--- src/rtl/par_rx9_pkg.sv ---
// Shared types and helpers for the par_rx9 parity-checked serial receiver.
package par_rx9_pkg;

    typedef enum logic [1:0] {
        IDLE = 2'd0,
        DATA = 2'd1,
        PAR  = 2'd2,
        STOP = 2'd3
    } state_t;

    localparam int ERRCNT_W = 8;

    // 8-input XOR parity cell; narrower characters tie their upper inputs to 0.
    function automatic logic par_chk(input logic [7:0] data, input logic pbit, input logic odd);
        return (^data) ^ pbit ^ odd;
    endfunction

endpackage

--- src/rtl/par_rx9_if.sv ---
// Holding-register handshake between par_rx9 (master) and its consumer (slave).
interface par_rx9_if #(parameter int DATA_W = 8);
    logic [DATA_W-1:0] DOUT;
    logic              PERR;
    logic              FERR;
    logic              DVALID;
    logic              DREADY;
    logic              OVR;

    modport master (output DOUT, PERR, FERR, DVALID, OVR, input DREADY);
    modport slave  (input DOUT, PERR, FERR, DVALID, OVR, output DREADY);
endinterface

--- src/rtl/par_rx9_shift.sv ---
// LSB-first data shift register with a terminal-count down-counter; done pulses
// combinationally on the strobe that shifts in the last data bit.
module par_rx9_shift #(
    parameter int DATA_W = 8
) (
    input  logic              clk,
    input  logic              rst_n,
    input  logic              start_i,
    input  logic              en_i,
    input  logic              sin_i,
    output logic [DATA_W-1:0] data_o,
    output logic              done_o
);
    localparam int CNT_W = $clog2(DATA_W);
    localparam logic [CNT_W-1:0] CNT_LAST = CNT_W'(DATA_W - 1);

    logic [CNT_W-1:0]  cnt_q, cnt_d;
    logic [DATA_W-1:0] sh_q, sh_d;

    always_comb begin
        cnt_d = cnt_q;
        sh_d  = sh_q;
        if (start_i) begin
            cnt_d = CNT_LAST;
            sh_d  = '0;
        end else if (en_i) begin
            sh_d = {sin_i, sh_q[DATA_W-1:1]};
            if (cnt_q != '0) cnt_d = cnt_q - 1'b1;
        end
    end

    always_ff @(posedge clk) begin
        if (!rst_n) begin
            cnt_q <= '0;
            sh_q  <= '0;
        end else begin
            cnt_q <= cnt_d;
            sh_q  <= sh_d;
        end
    end

    assign data_o = sh_q;
    assign done_o = en_i & ~start_i & (cnt_q == '0);
endmodule

--- src/rtl/par_rx9.sv ---
// Parity-checked serial character receiver with a one-entry holding register.
// Optional saturating error counter enabled by PAR_RX9_ERRCNT_EN.
//   state | meaning
//   IDLE  | waiting for a start bit (SIN=0 on a BIT_EN strobe)
//   DATA  | shifting in DATA_W data bits, LSB first
//   PAR   | sampling the parity bit
//   STOP  | sampling the stop bit, then committing the character
module par_rx9
    import par_rx9_pkg::*;
#(
    parameter int DATA_W  = 8,
    parameter int PAR_ODD = 0
) (
    input  logic       C,
    input  logic       R_N,
    input  logic       BIT_EN,
    input  logic       SIN,
    output logic       BUSY,
    par_rx9_if.master  rx
`ifdef PAR_RX9_ERRCNT_EN
    ,
    input  logic                ERRCLR,
    output logic [ERRCNT_W-1:0] ERRCNT
`endif
);
    state_t            state_q, state_d;
    logic [DATA_W-1:0] dout_q, dout_d;
    logic              perr_q, perr_d;
    logic              ferr_q, ferr_d;
    logic              dvalid_q, dvalid_d;
    logic              ovr_q, ovr_d;
    logic              pfr_q, pfr_d;

    logic [DATA_W-1:0] sh_data;
    logic              sh_done;
    logic              commit, rd, load;

    par_rx9_shift #(.DATA_W(DATA_W)) u_shift (
        .clk     (C),
        .rst_n   (R_N),
        .start_i (BIT_EN & (state_q == IDLE) & ~SIN),
        .en_i    (BIT_EN & (state_q == DATA)),
        .sin_i   (SIN),
        .data_o  (sh_data),
        .done_o  (sh_done)
    );

    assign commit = BIT_EN & (state_q == STOP);
    assign rd     = dvalid_q & rx.DREADY;
    assign load   = commit & (~dvalid_q | rd);

    always_comb begin
        state_d  = state_q;
        dout_d   = dout_q;
        perr_d   = perr_q;
        ferr_d   = ferr_q;
        dvalid_d = dvalid_q;
        ovr_d    = ovr_q;
        pfr_d    = pfr_q;
        case (state_q)
            IDLE: if (BIT_EN && !SIN) state_d = DATA;
            DATA: if (sh_done) state_d = PAR;
            PAR: if (BIT_EN) begin
                pfr_d   = par_chk(8'(sh_data), SIN, PAR_ODD != 0);
                state_d = STOP;
            end
            STOP: if (BIT_EN) state_d = IDLE;
            default: state_d = IDLE;
        endcase
        if (rd) begin
            dvalid_d = 1'b0;
            ovr_d    = 1'b0;
        end
        // A full, unread register drops the new character instead of overwriting it.
        if (load) begin
            dout_d   = sh_data;
            perr_d   = pfr_q;
            ferr_d   = ~SIN;
            dvalid_d = 1'b1;
        end else if (commit) begin
            ovr_d = 1'b1;
        end
    end

    always_ff @(posedge C) begin
        if (!R_N) begin
            state_q  <= IDLE;
            dout_q   <= '0;
            perr_q   <= 1'b0;
            ferr_q   <= 1'b0;
            dvalid_q <= 1'b0;
            ovr_q    <= 1'b0;
            pfr_q    <= 1'b0;
        end else begin
            state_q  <= state_d;
            dout_q   <= dout_d;
            perr_q   <= perr_d;
            ferr_q   <= ferr_d;
            dvalid_q <= dvalid_d;
            ovr_q    <= ovr_d;
            pfr_q    <= pfr_d;
        end
    end

`ifdef PAR_RX9_ERRCNT_EN
    logic [ERRCNT_W-1:0] errcnt_q, errcnt_d;

    always_comb begin
        errcnt_d = errcnt_q;
        if (ERRCLR)
            errcnt_d = '0;
        else if (load && (pfr_q || !SIN) && (errcnt_q != '1))
            errcnt_d = errcnt_q + 1'b1;
    end

    always_ff @(posedge C) begin
        if (!R_N) errcnt_q <= '0;
        else      errcnt_q <= errcnt_d;
    end

    assign ERRCNT = errcnt_q;
`endif

    assign rx.DOUT   = dout_q;
    assign rx.PERR   = perr_q;
    assign rx.FERR   = ferr_q;
    assign rx.DVALID = dvalid_q;
    assign rx.OVR    = ovr_q;
    assign BUSY      = (state_q != IDLE);
endmodule
--- src/flat_wrapper.sv ---
// flat-port wrapper written by rule: the top's interface ports become plain ports
module par_rx9_flat import par_rx9_pkg::*;
#(
    parameter int DATA_W  = 8,
    parameter int PAR_ODD = 0
)
  (C, R_N, BIT_EN, SIN, BUSY, rx_DOUT, rx_PERR, rx_FERR, rx_DVALID, rx_OVR, rx_DREADY);
  par_rx9_if #(.DATA_W(DATA_W)) rx_i ();
  input  logic C;
  input  logic R_N;
  input  logic BIT_EN;
  input  logic SIN;
  output logic BUSY;
  output wire logic [$bits(rx_i.DOUT)-1:0] rx_DOUT;
  output wire logic [$bits(rx_i.PERR)-1:0] rx_PERR;
  output wire logic [$bits(rx_i.FERR)-1:0] rx_FERR;
  output wire logic [$bits(rx_i.DVALID)-1:0] rx_DVALID;
  output wire logic [$bits(rx_i.OVR)-1:0] rx_OVR;
  input wire logic [$bits(rx_i.DREADY)-1:0] rx_DREADY;
  assign rx_DOUT = rx_i.DOUT;
  assign rx_PERR = rx_i.PERR;
  assign rx_FERR = rx_i.FERR;
  assign rx_DVALID = rx_i.DVALID;
  assign rx_OVR = rx_i.OVR;
  assign rx_i.DREADY = rx_DREADY;
  par_rx9 #(.DATA_W(DATA_W), .PAR_ODD(PAR_ODD)) u_core (.C(C), .R_N(R_N), .BIT_EN(BIT_EN), .SIN(SIN), .BUSY(BUSY), .rx(rx_i));
endmodule
--- config.mk ---
export PLATFORM = ihp-sg13g2
export DESIGN_NAME = par_rx9_flat
export DESIGN_NICKNAME = d
export VERILOG_FILES = /design/src/rtl/par_rx9_pkg.sv /design/src/rtl/par_rx9_if.sv /design/src/rtl/par_rx9_shift.sv /design/src/rtl/par_rx9.sv /design/src/flat_wrapper.sv
export SDC_FILE = /design/constraint.sdc
export NUM_CORES = 1
export LEC_CHECK = 0
export ABC_CLOCK_PERIOD_IN_PS = 1520
export BUFFER_PORTS_ARGS = -buffer_cell sg13g2_buf_4
export CAP_MARGIN = 5
export CORE_AREA = 22 22 86 89
export CTS_BUF_LIST = sg13g2_buf_8
export CTS_CLUSTER_DIAMETER = 120
export CTS_CLUSTER_SIZE = 7
export DETAILED_ROUTE_END_ITERATION = 10
export DIE_AREA = 0 0 108 111
export PLACE_DENSITY_LB_ADDON = 0.15
export SLEW_MARGIN = 10
export SYNTH_ARGS = -nofsm -noshare
export SYNTH_HDL_FRONTEND = slang
export SYNTH_SLANG_ARGS = --single-unit
--- constraint.sdc ---
create_clock -name C -period 1.52 [get_ports C]
set_clock_uncertainty 0.05 [all_clocks]
set_input_delay 0.304 -clock C [delete_from_list [all_inputs] [get_ports C]]
set_output_delay 0.304 -clock C [all_outputs]
set_load 0.05 [all_outputs]
==> flow_metrics.py <==
metrics = {
    "drt": {
        "metal4RoutedLength_um": 32,
        "via_count": 973,
        "detail_route.vias_per_cell": 5.26,
        "final_routed_drc_violation_total": 0,
        "ant_nets": 0,
        "post_drt_wl_per_cell_um": 18.6,
        "route.layer.metal2.wl_mm": 1.87,
        "detail_route.wirelength_mm": 3.43,
        "drt_iter0_markers": 42,
        "detailedRoute.firstPassIterationCount": 4,
        "route.metal3.wl_mm": 1.53,
    },
    "floorplanning": {
        "area_of_the_die_sq_mm": 0.0120,
        "core_region_area_sq_mm": 0.00410,
        "die_x_um": 108,
        "placement_rows": 17,
        "chipHeight_um": 111,
        "nWellTaps": 0,
        "io_pins": 18,
        "initial_utilization": 0.567,
    },
    "logic_synthesis": {
        "ys.flop_type": "dfrbpq_1",
        "synth_area_sq_mm": 0.00232,
        "synth-seq-area-share": 0.548,
        "cell_types_with_the_largest_area_share_after_synthesis": "dfrbpq_1 55%, a21oi_1 9.8%, nand2_1 8.4%, nand2b_1 3.9%, xnor2_1 3.7%",
        "synth_top_area_frac": 0.548,
        "synthCells": 136,
        "ys_types": 27,
        "synthDominantAreaCellType": "dfrbpq_1",
        "synth.avg_cell_area_sq_um": 17.1,
        "ys_warn_count": 1,
        "netlist_top_cells_count": "27 x nand2_1, 26 x dfrbpq_1, 25 x a21oi_1",
        "synth-seq-cells": 26,
        "synth_most_common_cell": "nand2_1",
    },
    "global_route": {
        "first_pass_grt_wire_length_mm": 5.97,
        "globalRouteOverflowTotal": 0,
        "number_of_antenna_violations_at_the_first_check_in_global_routing": 0,
        "grt_start_max_net_pins": 9,
        "globalRouteTotalUtil": 0.0441,
        "grt_pass1_vias": 1004,
    },
    "sta": {
        "pins_over_their_fanout_limit": 0,
        "timing_hold_violations_final": 0,
        "final.period_utilization": 0.705,
        "fin_setup_tns_ns": 0,
        "setup_repair_after_global_routing_missed_its_margin": "no",
        "worst-slew-pin-transition_ns": 0.311,
        "report.final.slew_viol_count": 0,
        "fmax_mhz": 933,
        "final.hold.worst_slack_ns": 0.244,
        "timing.final.setup_violations": 0,
        "layout_min_cycle_time_ns": 1.07,
        "slew_headroom": 0.876,
    },
    "critical_path": {
        "worst_ep_arrival_time_ns": 1.04,
        "cp_data_required_time_ns": 1.49,
        "critPathKind": "reg2reg",
        "crit_path_end_kind": "register",
        "path_max_fanout": 8,
        "startpoint_type": "register",
    },
    "cts": {
        "numCtsBuffers": 5,
        "ctsResizeCount": 0,
        "cts.sinks": 26,
        "clockBufferDepth": 2,
        "postCtsHoldBufs": 0,
        "clock_root_cell": "buf_8",
        "clk_latency_ns": 0.14,
        "h-tree-depth": 2,
        "path_clk_slew_ns": 0.03,
        "cts_post_setup_buffers_inserted": 0,
        "cts_tree": "built",
    },
    "final_layout": {
        "design.final.nets": 190,
        "synthToLayoutAreaGrowth_pct": 21.8,
        "final_layout_size_suffix_gt1_frac": 0.151,
        "antennaDiodeCount": 0,
    },
    "placed_design": {
        "port-buffer-count": 17,
        "dpl.hpwl_mm": 2.66,
        "place_congestion": 0.506,
    },
    "power": {
        "power.ir.vdd_worst_mv": 7.69,
        "leakagePower_nw": 93.3,
        "pwr_density_cell_mw_per_mm2": 502,
    },
    "flow_run": {
        "max_cap_violations": 0,
    },
    "status": {
        "run_status": "finished clean",
    },
    "worst_hold_path": {
        "worstHoldPathType": "reg2reg",
    },
}
state kept, by name (all words and copies together), names as in the netlist:
register               count
u_core.pfr_q               1
u_core.rx.DOUT             8
u_core.rx.DVALID           1
u_core.rx.FERR             1
u_core.rx.OVR              1
u_core.rx.PERR             1
u_core.state_q             2
u_core.u_shift.cnt_q       3
u_core.u_shift.data_o      8
layer usage:
layer | global-route usage | part of all wire | vias to the layer above
Metal5 | 0 | 0 | -
Metal4 | 0 | 0.0093 | 0
Metal3 | 0.0652 | 0.44 | 12
Metal2 | 0.119 | 0.55 | 419
Metal1 | - | - | 542
logic make-up (layout without fill, tap and decap cells):
family	Yosys count	count (layout)	share of synthesized area
buf+inv	10	34	0.0500
flops	26	26	0.548
other cells	1	26	0.00312
xor+xnor	7	7	0.0437
simple gates	62	62	0.232
mux	1	1	0.00781
compound gates	29	29	0.116
cells in the final DEF (no fill, tap or decap), types with 3 or more instances in the layout:
master	count
o21ai_1	3
nand2b_1	10
buf_8	5
buf_1	6
dfrbpq_1	26
tiehi	26
xnor2_1	6
nand2_1	27
buf_4	17
inv_1	6
a21oi_1	25
nor2_1	6
final timing paths:
kind                      from                 to  cells past startpoint  slack (ns)
max          u_core.state_q[0]  u_core.rx.DOUT[2]                      5        0.45
min               u_core.pfr_q       u_core.pfr_q                      2        0.24
max reg2reg  u_core.state_q[0]  u_core.rx.DOUT[2]                      5        0.45
min reg2reg       u_core.pfr_q       u_core.pfr_q                      2        0.24
metrics by stage:
step	utilization	power (mW)	std cells	setup WS (ns)	area, sq um
finish	0.690	1.42	185	0.448	2830
global route	0.690	1.46	185	0.336	2830
CTS	0.690	1.43	185	0.445	2830
detailed placement	0.659	1.02	178	0.329	2700
global placement	0.659	1.02	178	0.367	2700
floorplan	-	1.00	161	0.548	2510
final cells by class:
cell class	count	area (sq um)
Clock buffer	5	118
Clock inverter	2	10.9
Fill cell	206	1270
Inverter	4	21.8
Multi-Input combinational cell	99	927
Sequential cell	26	1270
Tie cell	26	189
Timing Repair Buffer	23	290
report_power, final:
part | switching (mW) | internal (mW)
Sequential | 0.00821 | 0.940
Combinational | 0.0427 | 0.0241
Clock | 0.158 | 0.247
Total | 0.209 | 1.21
critical path, stage by stage, from the launching register on:
cell      delay [ns]
dfrbpq_1        0.25
nand3_1         0.16
nor2b_2         0.13
buf_1           0.19
nand2b_1        0.11
a21oi_1         0.05
Note: power is estimated with default switching activity, not from simulation.
